$ cat src/rtl/eq_tap_pkg.sv
// eq_tap_pkg: shared defaults, loader state type and EQ-setting-to-filter mapping for eq_tap_loader.
package eq_tap_pkg;
    localparam int DEF_NUM_TAPS   = 8;
    localparam int DEF_COEF_W     = 16;
    localparam int DEF_ADDR_W     = 12;
    localparam int DEF_EQ_W       = 8;
    localparam int DEF_STABLE_CYC = 64;
    localparam int FILT_W         = 4;

    typedef enum logic [1:0] {IDLE, FETCH, DRAIN, PENDING} tap_ld_state_t;

    function automatic logic [FILT_W-1:0] eq_to_filter(input logic [DEF_EQ_W-1:0] eq_val);
        return eq_val[DEF_EQ_W-1 -: FILT_W];
    endfunction
endpackage

$ cat src/rtl/eq_sel_debounce.sv
// eq_sel_debounce: filter-index select; with EQ_TAP_HYST_EN defined the index must differ
// from the current target for STABLE_CYC consecutive cycles before it is adopted.
module eq_sel_debounce import eq_tap_pkg::*; #(
    parameter int STABLE_CYC = DEF_STABLE_CYC
) (
    input  logic              i_clk,
    input  logic              i_rst_n,
    input  logic [FILT_W-1:0] i_raw,
    output logic [FILT_W-1:0] o_tgt
);
`ifdef EQ_TAP_HYST_EN
    localparam int CNT_W = (STABLE_CYC > 1) ? $clog2(STABLE_CYC) : 1;

    logic [FILT_W-1:0] r_tgt;
    logic [CNT_W-1:0]  r_cnt;

    always_ff @(posedge i_clk or negedge i_rst_n) begin
        if (!i_rst_n) begin
            r_tgt <= '0;
            r_cnt <= '0;
        end else if (i_raw == r_tgt) begin
            r_cnt <= '0;
        end else if (r_cnt == CNT_W'(STABLE_CYC - 1)) begin
            r_tgt <= i_raw;
            r_cnt <= '0;
        end else begin
            r_cnt <= r_cnt + CNT_W'(1);
        end
    end

    assign o_tgt = r_tgt;
`else
    logic w_unused;

    assign w_unused = ^{i_clk, i_rst_n, 1'(STABLE_CYC)};
    assign o_tgt    = i_raw;
`endif
endmodule

$ cat src/rtl/eq_tap_loader.sv
// eq_tap_loader: fetches the selected filter's taps from the coefficient ROM into a shadow bank
// and commits them to the active bank on a sample boundary. Build option: EQ_TAP_HYST_EN.
module eq_tap_loader import eq_tap_pkg::*; #(
    parameter int NUM_TAPS   = DEF_NUM_TAPS,
    parameter int COEF_W     = DEF_COEF_W,
    parameter int ADDR_W     = DEF_ADDR_W,
    parameter int EQ_W       = DEF_EQ_W,
    parameter int STABLE_CYC = DEF_STABLE_CYC
) (
    input  logic                       i_clk,
    input  logic                       i_rst_n,
    input  logic [EQ_W-1:0]            i_eq_val,
    input  logic                       i_sample_strobe,
    output logic [ADDR_W-1:0]          o_rom_addr,
    input  logic [COEF_W-1:0]          i_rom_data,
    output logic [NUM_TAPS*COEF_W-1:0] o_taps,
    output logic                       o_taps_valid,
    output logic [FILT_W-1:0]          o_active_filter,
    output logic                       o_busy
);
    localparam int TAP_W = (NUM_TAPS > 1) ? $clog2(NUM_TAPS) : 1;
    localparam logic [TAP_W-1:0] LAST_TAP = TAP_W'(NUM_TAPS - 1);

    typedef logic [0:NUM_TAPS-1][COEF_W-1:0] bank_t;

    tap_ld_state_t     r_state, w_next;
    logic [TAP_W-1:0]  r_tap, w_cap_idx;
    logic [FILT_W-1:0] r_ld_tgt, r_active, w_raw, w_tgt;
    logic [ADDR_W-1:0] r_rom_addr;
    logic              r_valid;
    bank_t             r_shadow, r_taps, w_shadow;
    logic              w_req, w_abort, w_start, w_step, w_cap, w_commit;

    assign w_raw = eq_to_filter(i_eq_val);

    eq_sel_debounce #(.STABLE_CYC(STABLE_CYC)) u_sel (
        .i_clk   (i_clk),
        .i_rst_n (i_rst_n),
        .i_raw   (w_raw),
        .o_tgt   (w_tgt)
    );

    assign w_req   = (w_tgt != r_active) || !r_valid;
    assign w_abort = (r_state != IDLE) && (w_tgt != r_ld_tgt);

    always_ff @(posedge i_clk or negedge i_rst_n) begin
        if (!i_rst_n)
            r_state <= IDLE;
        else
            r_state <= w_next;
    end

    always_comb begin
        w_next = r_state;
        if (r_state == IDLE || w_abort)
            w_next = w_req ? FETCH : IDLE;
        else if (r_state == FETCH)
            w_next = (r_tap == LAST_TAP) ? DRAIN : FETCH;
        else if (r_state == DRAIN)
            w_next = r_valid ? PENDING : IDLE;
        else
            w_next = i_sample_strobe ? IDLE : PENDING;
    end

    // A target change masks capture and commit, so it beats a strobe on the same edge.
    always_comb begin
        w_start   = (r_state == IDLE || w_abort) && w_req;
        w_step    = (r_state == FETCH) && !w_abort && (r_tap != LAST_TAP);
        w_cap     = !w_abort && ((r_state == FETCH && r_tap != '0) || r_state == DRAIN);
        w_cap_idx = (r_state == DRAIN) ? LAST_TAP : r_tap - TAP_W'(1);
        w_commit  = !w_abort && ((r_state == DRAIN && !r_valid) || (r_state == PENDING && i_sample_strobe));
        w_shadow  = r_shadow;
        if (w_cap)
            w_shadow[w_cap_idx] = i_rom_data;
        o_busy    = r_state != IDLE;
    end

    always_ff @(posedge i_clk or negedge i_rst_n) begin
        if (!i_rst_n) begin
            r_tap      <= '0;
            r_ld_tgt   <= '0;
            r_rom_addr <= '0;
            r_shadow   <= '0;
            r_taps     <= '0;
            r_active   <= '0;
            r_valid    <= 1'b0;
        end else begin
            if (w_start) begin
                r_tap      <= '0;
                r_ld_tgt   <= w_tgt;
                r_rom_addr <= ADDR_W'(w_tgt) * ADDR_W'(NUM_TAPS);
            end else if (w_step) begin
                r_tap      <= r_tap + TAP_W'(1);
                r_rom_addr <= r_rom_addr + ADDR_W'(1);
            end
            r_shadow <= w_shadow;
            if (w_commit) begin
                r_taps   <= w_shadow;
                r_active <= r_ld_tgt;
                r_valid  <= 1'b1;
            end
        end
    end

    assign o_rom_addr      = r_rom_addr;
    assign o_taps          = r_taps;
    assign o_taps_valid    = r_valid;
    assign o_active_filter = r_active;
endmodule
$ cat config.mk
export PLATFORM = ihp-sg13g2
export DESIGN_NAME = eq_tap_loader
export DESIGN_NICKNAME = d
export VERILOG_FILES = /design/src/rtl/eq_tap_pkg.sv /design/src/rtl/eq_sel_debounce.sv /design/src/rtl/eq_tap_loader.sv
export SDC_FILE = /design/constraint.sdc
export NUM_CORES = 1
export LEC_CHECK = 0
export BUFFER_PORTS_ARGS = -buffer_cell sg13g2_buf_2
export CORE_MARGIN = 20
export CORE_UTILIZATION = 60
export DETAILED_ROUTE_END_ITERATION = 16
export PLACE_DENSITY = 0.87
export SLEW_MARGIN = 20
export SYNTH_ARGS = -nofsm -noshare
export SYNTH_HDL_FRONTEND = slang
export SYNTH_SLANG_ARGS = --single-unit
$ cat constraint.sdc
create_clock -name i_clk -period 2.65 [get_ports i_clk]
set_clock_uncertainty 0.15 [all_clocks]
set_input_delay 0.265 -clock i_clk [delete_from_list [all_inputs] [get_ports i_clk]]
set_output_delay 0.265 -clock i_clk [all_outputs]
set_load 0.02 [all_outputs]
==> insert_results.sql, run 1 <==
INSERT INTO impl_metrics (metric_group, metric, value, unit) VALUES
('run_status', 'status', 'finished clean', ''),
('die', 'row_count', '48', ''),
('critical_path', 'worstPathMaxFanout', '8', ''),
('cells_and_area', 'fin_nets', '1034', ''),
('cells_and_area', 'layout.cells.non_filler', '1010', ''),
('power', 'ir_drop', '5850', 'uV'),
('clock_tree', 'clock_tree.root_cell', 'sg13g2_buf_8', ''),
('job', 'timing.max_cap.violations', '0', ''),
('critical_path', 'cp_bufs_invs', '2', ''),
('timing', 'finalHoldWorstSlack', '0.0230', 'ns'),
('timing', 'final-setup-viol-count', '0', ''),
('clock_tree', 'cts.htree.levels', '3', ''),
('cells_and_area', 'num_antenna_cells', '0', ''),
('route', 'detail_route.wirelength', '34500', 'um'),
('route', 'drc_errors', '0', ''),
('timing', 'grt_setup_unrepaired', 'no', ''),
('route', 'drt_first_iter_violations', '261', ''),
('synth', 'synth_largest_type_area_fraction', '0.671', ''),
('timing', 'tightest_slew', '0.314', 'ns'),
('synth', 'synth.net_count', '774', ''),
('critical_path', 'critical_path.max_stage_delay', '0.30', 'ns'),
('cells_and_area', 'most_frequent_cells_in_the_layout', 'sg13g2_dfrbpq_1 (282), sg13g2_mux2_1 (244), sg13g2_buf_2 (173)', ''),
('cells_and_area', 'most_common_cell_after_layout_fill_and_taps_aside', 'sg13g2_dfrbpq_1', ''),
('synth', 'synth_cells', '747', ''),
('synth', 'netlist.top_cell.by_area', 'sg13g2_dfrbpq_1', ''),
('clock_tree', 'tritoncts', 'done', ''),
('route', 'final_antenna_net_count', '0', ''),
('timing', 'drv_fanout', '0', ''),
('synth', 'synth.lib_cells_used.distinct', '28', ''),
('die', 'die_width', '225', 'um'),
('timing', 'max_slew_margin', '0.875', ''),
('timing', 'post-route-period-util', '0.715', ''),
('cells_and_area', 'fill_cell_count', '1281', ''),
('critical_path', 'crit_family', 'simple AND/OR/NAND/NOR gates', ''),
('synth', 'synth.yosys.warnings', '1', ''),
('critical_path', 'timing.critical_path.from_type', 'flop', ''),
('die', 'die_height', '225', 'um'),
('clock_tree', 'post-cts-setup-buffer-count', '0', ''),
('timing', 'finalWorstPathRequiredPeriod', '1.89', 'ns'),
('route', 'routedWlPerCell', '34.2', 'um'),
('clock_tree', 'clkSlewWorstSetupHoldPaths', '0.03', 'ns'),
('clock_tree', 'cts_hold_buf', '0', ''),
('clock_tree', 'cts.sink_count', '282', ''),
('placement', 'io_buffers', '168', ''),
('critical_path', 'end_kind', 'flop', ''),
('synth', 'synth_area_leaders', 'sg13g2_dfrbpq_1 (67%), sg13g2_mux2_1 (21%), sg13g2_buf_8 (1.8%)', ''),
('global_route', 'first_pass_grt_wire_length', '52600', 'um'),
('clock_tree', 'clockBufferDepth', '3', ''),
('placement', 'finalWeightedCongestion', '0.541', ''),
('timing', 'timing.fmax', '0.528', 'GHz'),
('global_route', 'grt_remaining_overflow', '0', ''),
('die', 'core_region_area', '33500', 'um2'),
('clock_tree', 'post_cts_resized', '0', ''),
('cells_and_area', 'sequential_cell_area', '13800', 'um2'),
('critical_path', 'timing.critical_path.cells', 'xnor2_1 > and4_1 > and3_1 > buf_1 > buf_1 > mux2_1', ''),
('placement', 'post-place-cells', '960', ''),
('synth', 'yosysSeqAreaShare', '0.671', ''),
('global_route', 'pin_count_of_the_biggest_net_entering_global_routing', '9', ''),
('critical_path', 'critPathMostFrequentCell', 'sg13g2_buf_1', ''),
('global_route', 'vias_in_the_first_global_route', '6978', ''),
('synth', 'ys_ff_latch', '282', ''),
('timing', 'final_max_tran_viols', '0', ''),
('global_route', 'number_of_antenna_violations_at_the_first_check_in_global_routing', '0', ''),
('timing', 'tns', '0', 'ns'),
('route', 'drt_first_pass_iters', '4', ''),
('clock_tree', 'cts_buffers', '45', ''),
('critical_path', 'timing.critical_path.slowest_stage_cell', 'sg13g2_and3_1', ''),
('cells_and_area', 'multi_input_comb_area', '5810', 'um2'),
('die', 'tapcell.inserted', '0', ''),
('die', 'start_util', '0.614', ''),
('synth', 'synth.avg_cell_area', '27.6', 'um2');
report_power, final:
part           switching [uW]  internal [uW]
clock network            1200           2490
logic                     125           48.1
registers                14.7           5760
total                    1340           8300
cells by family after synthesis:
family	share of synthesized area
compound gates	0.0144
xor+xnor	0.0148
buf+inv	0.0470
flops	0.671
mux	0.215
simple gates	0.0381
routing by layer:
metal | vias to the layer above | wire, um | part of all wire | track usage
Metal5 | - | 0 | 0 | 0
Metal3 | 74 | 15300 | 0.44 | 0.141
Metal4 | 0 | 527 | 0.015 | 0.000947
Metal1 | 3348 | - | - | -
Metal2 | 3006 | 18700 | 0.54 | 0.227
sequential cells by signal, summed over array words and instances, names as in the netlist:
name,cells
r_tap,3
r_state,2
o_taps,128
r_ld_tgt,4
o_taps_valid,1
o_rom_addr,12
r_shadow,128
o_active_filter,4
cell usage after synthesis:
| library cell | number |
|---|---|
| sg13g2_a22oi_1 | 3 |
| sg13g2_and2_1 | 3 |
| sg13g2_and3_1 | 3 |
| sg13g2_and4_1 | 3 |
| sg13g2_buf_1 | 24 |
| sg13g2_buf_16 | 1 |
| sg13g2_buf_2 | 11 |
| sg13g2_buf_4 | 10 |
| sg13g2_buf_8 | 16 |
| sg13g2_dfrbpq_1 | 282 |
| sg13g2_inv_1 | 23 |
| sg13g2_mux2_1 | 244 |
| sg13g2_nand2_1 | 10 |
| sg13g2_nand2b_1 | 2 |
| sg13g2_nand2b_2 | 1 |
| sg13g2_nand3_1 | 24 |
| sg13g2_nand4_1 | 5 |
| sg13g2_nor2_1 | 14 |
| sg13g2_nor2b_1 | 2 |
| sg13g2_nor2b_2 | 1 |
| sg13g2_nor3_1 | 4 |
| sg13g2_nor4_1 | 7 |
| sg13g2_nor4_2 | 1 |
| sg13g2_o21ai_1 | 29 |
| sg13g2_or2_1 | 2 |
| sg13g2_or4_1 | 1 |
| sg13g2_xnor2_1 | 14 |
| sg13g2_xor2_1 | 7 |
worst reg2reg max path, stage by stage (launching register included):
cell	delay, ns
sg13g2_dfrbpq_1	0.22
sg13g2_xnor2_1	0.12
sg13g2_and4_1	0.27
sg13g2_and3_1	0.30
sg13g2_buf_1	0.24
sg13g2_buf_1	0.26
sg13g2_mux2_1	0.22
through the flow:
stage                     cell area, um2  setup slack, ns   util  total power (uW)
final                              24200            0.756  0.721              9640
after floorplan                    20600             1.17      -              5890
after global routing               24200            0.605  0.721              9830
after detailed placement           22100            0.628  0.659              5990
after global placement             22100            0.627  0.659              5990
after CTS                          24200            0.737  0.721              9660
worst paths after layout:
| path | from | to | slack [ns] | cells after the start |
|---|---|---|---|---|
| max | r_ld_tgt[1]$_DFFE_PN0P_ | o_taps[50]$_DFFE_PN0P_ | 0.76 | 6 |
| min | i_eq_val[4] | o_rom_addr[3]$_DFFE_PN0P_ | 0.02 | 3 |
| max reg2reg | r_ld_tgt[1]$_DFFE_PN0P_ | o_taps[50]$_DFFE_PN0P_ | 0.76 | 6 |
| min reg2reg | r_shadow[23]$_DFF_PN0_ | o_taps[23]$_DFFE_PN0P_ | 0.14 | 2 |
| max in group asynchronous | i_rst_n | o_taps[60]$_DFFE_PN0P_ | 1.42 | 5 |
| min in group asynchronous | i_rst_n | o_taps[23]$_DFFE_PN0P_ | 0.20 | 2 |
cell type report:
cell class | instances | area share
Inverter | 23 | 0.00518
Multi-Input combinational cell | 380 | 0.241
Sequential cell | 282 | 0.572
Clock buffer | 50 | 0.0858
Timing Repair Buffer | 275 | 0.0966
No activity file was read; power rests on OpenSTA's default activity.
==> inputs of run 2 (changes only) <==
--- a/config.mk
+++ b/config.mk
@@ -7,9 +7,9 @@
 export LEC_CHECK = 0
 export BUFFER_PORTS_ARGS = -buffer_cell sg13g2_buf_2
 export CORE_MARGIN = 20
-export CORE_UTILIZATION = 60
+export CORE_UTILIZATION = 56
 export DETAILED_ROUTE_END_ITERATION = 16
-export PLACE_DENSITY = 0.87
+export PLACE_DENSITY = 0.81
 export SLEW_MARGIN = 20
 export SYNTH_ARGS = -nofsm -noshare
 export SYNTH_HDL_FRONTEND = slang
==> constraint.sdc (replaced) <==
create_clock -name i_clk -period 1.9 [get_ports i_clk]
set_clock_uncertainty 0.15 [all_clocks]
set_input_delay 0.19 -clock i_clk [delete_from_list [all_inputs] [get_ports i_clk]]
set_output_delay 0.19 -clock i_clk [all_outputs]
set_load 0.02 [all_outputs]
==> insert_results.sql, run 2 (synthesis gave the netlist of run 1 again) <==
INSERT INTO impl_metrics (metric_group, metric, value, unit) VALUES
('worst_hold_path', 'min-delay-path-class', 'input pin to flop', ''),
('route', 'drc_errors', '0', ''),
('cells_and_area', 'multi_input_comb_area', '5820', 'um2'),
('timing', 'final-setup-viol-count', '0', ''),
('placement', 'place_area', '22300', 'um2'),
('critical_path', 'end_kind', 'flop', ''),
('cells_and_area', 'sequential_cell_area', '13800', 'um2'),
('cells_and_area', 'most_frequent_cells_in_the_layout', 'sg13g2_dfrbpq_1 (282), sg13g2_mux2_1 (244), sg13g2_buf_2 (195)', ''),
('critical_path', 'cp_data_arrival_time', '1.86', 'ns'),
('critical_path', 'worstPathMaxFanout', '8', ''),
('global_route', 'number_of_antenna_violations_at_the_first_check_in_global_routing', '0', ''),
('route', 'final_antenna_net_count', '0', ''),
('timing', 'tightest_slew', '0.279', 'ns'),
('timing', 'tns', '0', 'ns'),
('cells_and_area', 'most_common_cell_after_layout_fill_and_taps_aside', 'sg13g2_dfrbpq_1', ''),
('timing', 'final_max_tran_viols', '0', ''),
('critical_path', 'timing.critical_path.from_type', 'input pin', ''),
('placement', 'dp_hpwl', '26000', 'um'),
('critical_path', 'critPathMostFrequentCell', 'sg13g2_buf_2', ''),
('critical_path', 'timing.critical_path.slowest_stage_cell', 'sg13g2_dlygate4sd3_1', ''),
('critical_path', 'cp_data_required_time', '1.93', 'ns'),
('critical_path', 'worstReg2RegEnd', 'o_taps[89]$_DFFE_PN0P_', ''),
('cells_and_area', 'fin_nets', '1043', ''),
('power', 'finalPower', '13500', 'uW'),
('timing', 'post-route-period-util', '0.964', ''),
('timing', 'final_hold_violating_endpoints', '0', ''),
('die', 'die_width', '232', 'um'),
('timing', 'finalWorstPathRequiredPeriod', '1.83', 'ns'),
('critical_path', 'timing.setup.critical_path_class', 'input pin to flop', ''),
('route', 'drt_first_pass_iters', '4', ''),
('critical_path', 'reg2reg_from', 'r_ld_tgt[1]$_DFFE_PN0P_', ''),
('cells_and_area', 'num_antenna_cells', '0', ''),
('critical_path', 'cp_bufs_invs', '5', ''),
('cells_and_area', 'fill_cell_count', '1434', ''),
('route', 'via_count', '6469', ''),
('clock_tree', 'cts.sink_count', '282', ''),
('critical_path', 'crit_family', 'buffers and inverters', ''),
('timing', 'grt_setup_unrepaired', 'no', ''),
('cells_and_area', 'areaGrowthSynthToFinish', '18.6', '%'),
('die', 'core_region_area', '36200', 'um2'),
('clock_tree', 'clock_latency', '0.30', 'ns'),
('clock_tree', 'cts_buffers', '45', ''),
('route', 'routedWlPerCell', '34.4', 'um'),
('route', 'detail_route.wirelength', '35100', 'um'),
('cells_and_area', 'final_design_area_no_fill', '24400', 'um2'),
('critical_path', 'timing.critical_path.cells', 'dlygate4sd3_1 > buf_2 > xnor2_1 > and4_2 > and3_2 > buf_8 > buf_2 > buf_1 > mux2_1', ''),
('global_route', 'pin_count_of_the_biggest_net_entering_global_routing', '9', ''),
('run_status', 'status', 'finished clean', ''),
('die', 'row_count', '50', ''),
('die', 'tapcell.inserted', '0', ''),
('cells_and_area', 'layout-drive-gt1-share', '0.256', ''),
('timing', 'drv_fanout', '0', ''),
('cells_and_area', 'final_core_utilization', '0.675', ''),
('clock_tree', 'cts.htree.levels', '3', ''),
('clock_tree', 'post-cts-setup-buffer-count', '0', ''),
('power', 'power_per_cell_area', '551', 'nW/um2'),
('critical_path', 'critical_path.max_stage_delay', '0.36', 'ns'),
('die', 'die_height', '232', 'um'),
('critical_path', 'reg2reg_depth', '7', ''),
('critical_path', 'critical_path_cell_count', '9', ''),
('critical_path', 'worst_setup_path_endpoint', 'o_taps[89]$_DFFE_PN0P_', ''),
('placement', 'io_buffers', '168', ''),
('critical_path', 'critPathLaunch', 'i_eq_val[5]', ''),
('global_route', 'vias_in_the_first_global_route', '7095', ''),
('clock_tree', 'clockBufferDepth', '3', ''),
('clock_tree', 'clkSlewWorstSetupHoldPaths', '0.02', 'ns'),
('placement', 'finalWeightedCongestion', '0.533', ''),
('power', 'power.static_leakage', '0.954', 'uW'),
('global_route', 'grt_remaining_overflow', '0', ''),
('timing', 'timing.fmax', '0.546', 'GHz'),
('die', 'io_pins', '173', ''),
('critical_path', 'worst-r2r-setup-slack', '0.19', 'ns'),
('power', 'ir_drop', '17200', 'uV'),
('die', 'start_util', '0.569', ''),
('job', 'timing.max_cap.violations', '0', ''),
('timing', 'max_slew_margin', '0.889', ''),
('route', 'drt_first_iter_violations', '295', ''),
('global_route', 'grt.total_usage', '0.0851', ''),
('die', 'die_area', '53700', 'um2'),
('global_route', 'first_pass_grt_wire_length', '52900', 'um'),
('clock_tree', 'tritoncts', 'done', ''),
('route', 'routed_via_density', '6.35', ''),
('clock_tree', 'clock_tree.root_cell', 'sg13g2_buf_8', '');
==> run 2: cell count changes in the layout (fill, tap and decap cells not counted), moves of 4 or more <==
cell and delta:
sg13g2_buf_8 +5, sg13g2_dlygate4sd3_1 +5, sg13g2_buf_4 +4, sg13g2_buf_1 -27
sg13g2_buf_2 +22
==> run 2: how the worst min path moves through the flow <==
stage	from	endpoint	slack (ns)	depth (start not counted)
after floorplan	r_shadow[16]$_DFF_PN0_	o_taps[16]$_DFFE_PN0P_	0.12	2
after CTS	i_rom_data[9]	r_shadow[73]$_DFF_PN0_	0.002	2
final	i_rom_data[9]	r_shadow[73]$_DFF_PN0_	0.03	2
after global routing	i_rom_data[9]	r_shadow[25]$_DFF_PN0_	0.006	2
after detailed placement	r_shadow[24]$_DFF_PN0_	o_taps[24]$_DFFE_PN0P_	0.14	2
after global placement	r_shadow[22]$_DFF_PN0_	o_taps[22]$_DFFE_PN0P_	0.13	2
==> run 2: routing by layer <==
metal	vias up	global-route usage	wire length (um)
Metal5	-	0	0
Metal4	0	0.00137	420
Metal3	52	0.136	15600
Metal2	3058	0.211	19100
Metal1	3359	-	-
==> run 2: where the power goes <==
| part | total [uW] | internal [uW] | switching (uW) |
|---|---|---|---|
| combinational | 257 | 78.4 | 178 |
| clock | 5150 | 3470 | 1680 |
| sequential | 8060 | 8040 | 20.9 |
| total | 13500 | 11600 | 1880 |
==> run 2: stage by stage <==
step | instances | hold slack [ns] | setup WS, ns
3_5_place_dp | 964 | 0.135 | 0.0744
5_1_grt | 1019 | 0.00630 | 0.0202
3_3_place_gp | 964 | 0.130 | 0.109
6_report | 1019 | 0.0307 | 0.0683
2_1_floorplan | 747 | 0.117 | 0.490
4_1_cts | 1019 | 0.00231 | 0.0135
==> run 2: cell type report <==
class                      instances  area share
clock buffer                      50      0.0848
inverter                          23     0.00513
sequential                       282       0.566
timing repair buffer             284       0.106
multi-input combinational        380       0.238
==> run 2: repair_timing <==
item                                    CTS  global route
hold buffers                              5             0
gates resized for setup                   0             4
hold endpoints to repair                 13             0
endpoints found under the setup margin    0            30
==> inputs of run 3 (changes only) <==
--- a/config.mk
+++ b/config.mk
@@ -9,8 +9,11 @@
 export CORE_MARGIN = 20
 export CORE_UTILIZATION = 56
 export DETAILED_ROUTE_END_ITERATION = 16
+export GPL_ROUTABILITY_DRIVEN = 0
 export PLACE_DENSITY = 0.81
+export RECOVER_POWER = 50
 export SLEW_MARGIN = 20
 export SYNTH_ARGS = -nofsm -noshare
 export SYNTH_HDL_FRONTEND = slang
+export SYNTH_HIERARCHICAL = 1
 export SYNTH_SLANG_ARGS = --single-unit
==> insert_results.sql, run 3 <==
INSERT INTO impl_metrics (metric_group, metric, value, unit) VALUES
('synth', 'most_frequent_cell_after_synthesis', 'sg13g2_dfrbpq_1', ''),
('power', 'ir_drop', '23600', 'uV'),
('timing', 'timing.fmax', '0.547', 'GHz'),
('critical_path', 'timing.critical_path.slowest_stage_cell', 'sg13g2_dlygate4sd3_1', ''),
('cells_and_area', 'most_common_cell_after_layout_fill_and_taps_aside', 'sg13g2_dfrbpq_1', ''),
('critical_path', 'end_kind', 'flop', ''),
('route', 'final_antenna_net_count', '0', ''),
('critical_path', 'worstPathMaxFanout', '8', ''),
('die', 'die_height', '232', 'um'),
('route', 'drc_errors', '0', ''),
('timing', 'finalWorstPathRequiredPeriod', '1.83', 'ns'),
('global_route', 'pin_count_of_the_biggest_net_entering_global_routing', '9', ''),
('worst_hold_path', 'hold_path_depth', '2', ''),
('critical_path', 'worst-r2r-setup-slack', '0.16', 'ns'),
('critical_path', 'worstReg2RegEnd', 'r_shadow[107]$_DFF_PN0_', ''),
('route', 'routed_via_density', '6.24', ''),
('route', 'metal3_length', '16000', 'um'),
('synth', 'synth.net_count', '762', ''),
('critical_path', 'cp_bufs_invs', '5', ''),
('global_route', 'first_pass_grt_wire_length', '53000', 'um'),
('critical_path', 'timing.setup.critical_path_class', 'input pin to flop', ''),
('timing', 'drv_fanout', '0', ''),
('placement', 'dp_hpwl', '26300', 'um'),
('critical_path', 'cp_data_arrival_time', '1.86', 'ns'),
('worst_hold_path', 'min-delay-path-class', 'input pin to flop', ''),
('critical_path', 'reg2reg_from', 'r_ld_tgt[0]$_DFFE_PN0P_', ''),
('critical_path', 'critPathMostFrequentCell', 'sg13g2_buf_2', ''),
('cells_and_area', 'sequential_cell_area', '13800', 'um2'),
('synth', 'synth_cells', '735', ''),
('job', 'timing.max_cap.violations', '0', ''),
('synth', 'synthesis.area', '20600', 'um2'),
('run_status', 'status', 'finished clean', ''),
('power', 'power.static_leakage', '0.932', 'uW'),
('die', 'core_region_area', '36200', 'um2'),
('cells_and_area', 'layout-drive-gt1-share', '0.105', ''),
('clock_tree', 'clock_latency', '0.31', 'ns'),
('synth', 'yosysSeqAreaShare', '0.670', ''),
('synth', 'ys_ff_latch', '282', ''),
('synth', 'synth.lib_cells_used.distinct', '30', ''),
('worst_hold_path', 'hold_path_startpoint', 'i_rom_data[15]', ''),
('clock_tree', 'clockBufferDepth', '3', ''),
('timing', 'final-setup-viol-count', '0', ''),
('power', 'finalPower', '13500', 'uW'),
('synth', 'synth_ff_type', 'sg13g2_dfrbpq_1', ''),
('critical_path', 'reg2reg_depth', '8', ''),
('die', 'die_width', '232', 'um'),
('worst_hold_path', 'min_to', 'r_shadow[31]$_DFF_PN0_', ''),
('placement', 'io_buffers', '168', ''),
('die', 'die_area', '53800', 'um2'),
('cells_and_area', 'multi_input_comb_area', '5920', 'um2'),
('cells_and_area', 'areaGrowthSynthToFinish', '17.9', '%'),
('route', 'drt_first_pass_iters', '4', ''),
('timing', 'max_slew_margin', '0.850', ''),
('route', 'via_count', '6356', ''),
('global_route', 'vias_in_the_first_global_route', '7030', ''),
('synth', 'synth.yosys.warnings', '4', ''),
('cells_and_area', 'layout.cells.non_filler', '1019', ''),
('global_route', 'grt.total_usage', '0.0851', ''),
('die', 'start_util', '0.570', ''),
('critical_path', 'timing.critical_path.from_type', 'input pin', ''),
('route', 'route.layer.metal2.wl', '18700', 'um'),
('route', 'detailroute.wirelength.metal4', '271', 'um'),
('clock_tree', 'tritoncts', 'done', ''),
('synth', 'synth.cells.most_frequent', 'sg13g2_dfrbpq_1 (282), sg13g2_mux2_1 (247), sg13g2_buf_1 (27)', ''),
('cells_and_area', 'num_antenna_cells', '0', ''),
('clock_tree', 'clkSlewWorstSetupHoldPaths', '0.02', 'ns'),
('timing', 'tns', '0', 'ns'),
('clock_tree', 'clock_tree.root_cell', 'sg13g2_buf_8', ''),
('critical_path', 'critical_path.max_stage_delay', '0.36', 'ns'),
('timing', 'final_hold_violating_endpoints', '0', ''),
('placement', 'post-place-cells', '958', ''),
('synth', 'netlist.top_cell.by_area', 'sg13g2_dfrbpq_1', ''),
('route', 'routedWlPerCell', '34.3', 'um'),
('timing', 'grt_setup_unrepaired', 'no', ''),
('route', 'detail_route.wirelength', '35000', 'um'),
('route', 'drt_first_iter_violations', '321', ''),
('synth', 'synth.avg_cell_area', '28.1', 'um2'),
('synth', 'synth_largest_type_area_fraction', '0.670', ''),
('clock_tree', 'cts.sink_count', '282', ''),
('clock_tree', 'cts_buffers', '45', ''),
('critical_path', 'timing.critical_path.cells', 'dlygate4sd3_1 > buf_2 > xnor2_1 > nand4_1 > buf_1 > nor2_2 > nand4_1 > buf_2 > buf_2 > mux2_1', ''),
('timing', 'tightest_slew', '0.375', 'ns'),
('timing', 'post-route-period-util', '0.962', ''),
('power', 'power_per_cell_area', '556', 'nW/um2'),
('cells_and_area', 'fill_cell_count', '1555', ''),
('global_route', 'number_of_antenna_violations_at_the_first_check_in_global_routing', '0', ''),
('cells_and_area', 'fin_nets', '1043', ''),
('global_route', 'grt_remaining_overflow', '0', ''),
('critical_path', 'crit_family', 'buffers and inverters', ''),
('critical_path', 'cp_data_required_time', '1.93', 'ns'),
('synth', 'synth_area_leaders', 'sg13g2_dfrbpq_1 (67%), sg13g2_mux2_1 (22%), sg13g2_buf_8 (1.9%)', ''),
('die', 'tapcell.inserted', '0', ''),
('die', 'row_count', '50', ''),
('die', 'io_pins', '173', ''),
('timing', 'final_max_tran_viols', '0', ''),
('clock_tree', 'cts.htree.levels', '3', ''),
('cells_and_area', 'most_frequent_cells_in_the_layout', 'sg13g2_dfrbpq_1 (282), sg13g2_mux2_1 (247), sg13g2_buf_1 (241)', '');
run 3: changes by cell type after synthesis, moves of 5 or more:
cell | before | now
sg13g2_nand3_1 | 24 | 4
sg13g2_o21ai_1 | 29 | 10
sg13g2_nor2b_1 | 2 | 19
sg13g2_a21o_1 | 0 | 16
sg13g2_inv_1 | 23 | 7
sg13g2_nor4_1 | 7 | 0
sg13g2_nor3_1 | 4 | 9
run 3: report_power, final:
part / total [uW] / switching, uW / internal [uW]
combinational: 249 / 176 / 73.7
sequential: 8090 / 17.7 / 8070
clock: 5180 / 1710 / 3470
total: 13500 / 1900 / 11600
run 3: per-layer routing:
metal	GRT usage	part of all wire
Metal5	0	0
Metal4	0	0.0077
Metal3	0.139	0.46
Metal2	0.209	0.53
run 3: final cells by class:
cell class	count	share of cell area
sequential	282	0.568
multi-input combinational	382	0.244
inverter	7	0.00157
timing repair buffer	298	0.102
clock buffer	50	0.0852
run 3: how the worst max path moves through the flow:
stage / startpoint / end / slack [ns] / cells past startpoint
after global routing: i_eq_val[6] / r_shadow[42]$_DFF_PN0_ / 0.002 / 10
after CTS: i_eq_val[5] / r_shadow[115]$_DFF_PN0_ / 0.05 / 10
after floorplan: i_eq_val[7] / r_shadow[117]$_DFF_PN0_ / 0.36 / 9
after detailed placement: i_eq_val[7] / r_shadow[43]$_DFF_PN0_ / 0.05 / 9
after global placement: i_eq_val[7] / o_taps[10]$_DFFE_PN0P_ / 0.10 / 7
final: i_eq_val[6] / r_shadow[107]$_DFF_PN0_ / 0.07 / 10
run 3: logic make-up after synthesis:
| family | after synthesis | synth area share |
|---|---|---|
| flops | 282 | 0.670 |
| xor+xnor | 19 | 0.0134 |
| compound gates | 31 | 0.0167 |
| mux | 247 | 0.217 |
| buf+inv | 71 | 0.0434 |
| simple gates | 85 | 0.0397 |
run 3: per-stage QoR:
stage	util	hold slack, ns	instance area (um2)	setup slack, ns
floorplan	-	0.137	20600	0.363
global placement	0.619	0.153	22400	0.103
detailed placement	0.619	0.156	22400	0.0483
CTS	0.679	0.00287	24600	0.0539
global route	0.672	0.00371	24300	0.00223
finish	0.672	0.0192	24300	0.0722
run 3: timing repair:
| item | CTS | global route |
|---|---|---|
| gates resized for setup | 0 | 3 |
| hold endpoints to repair | 10 | 0 |
| hold buffers | 6 | 0 |
| endpoints found under the setup margin | 0 | 52 |
| setup buffers | 0 | 5 |
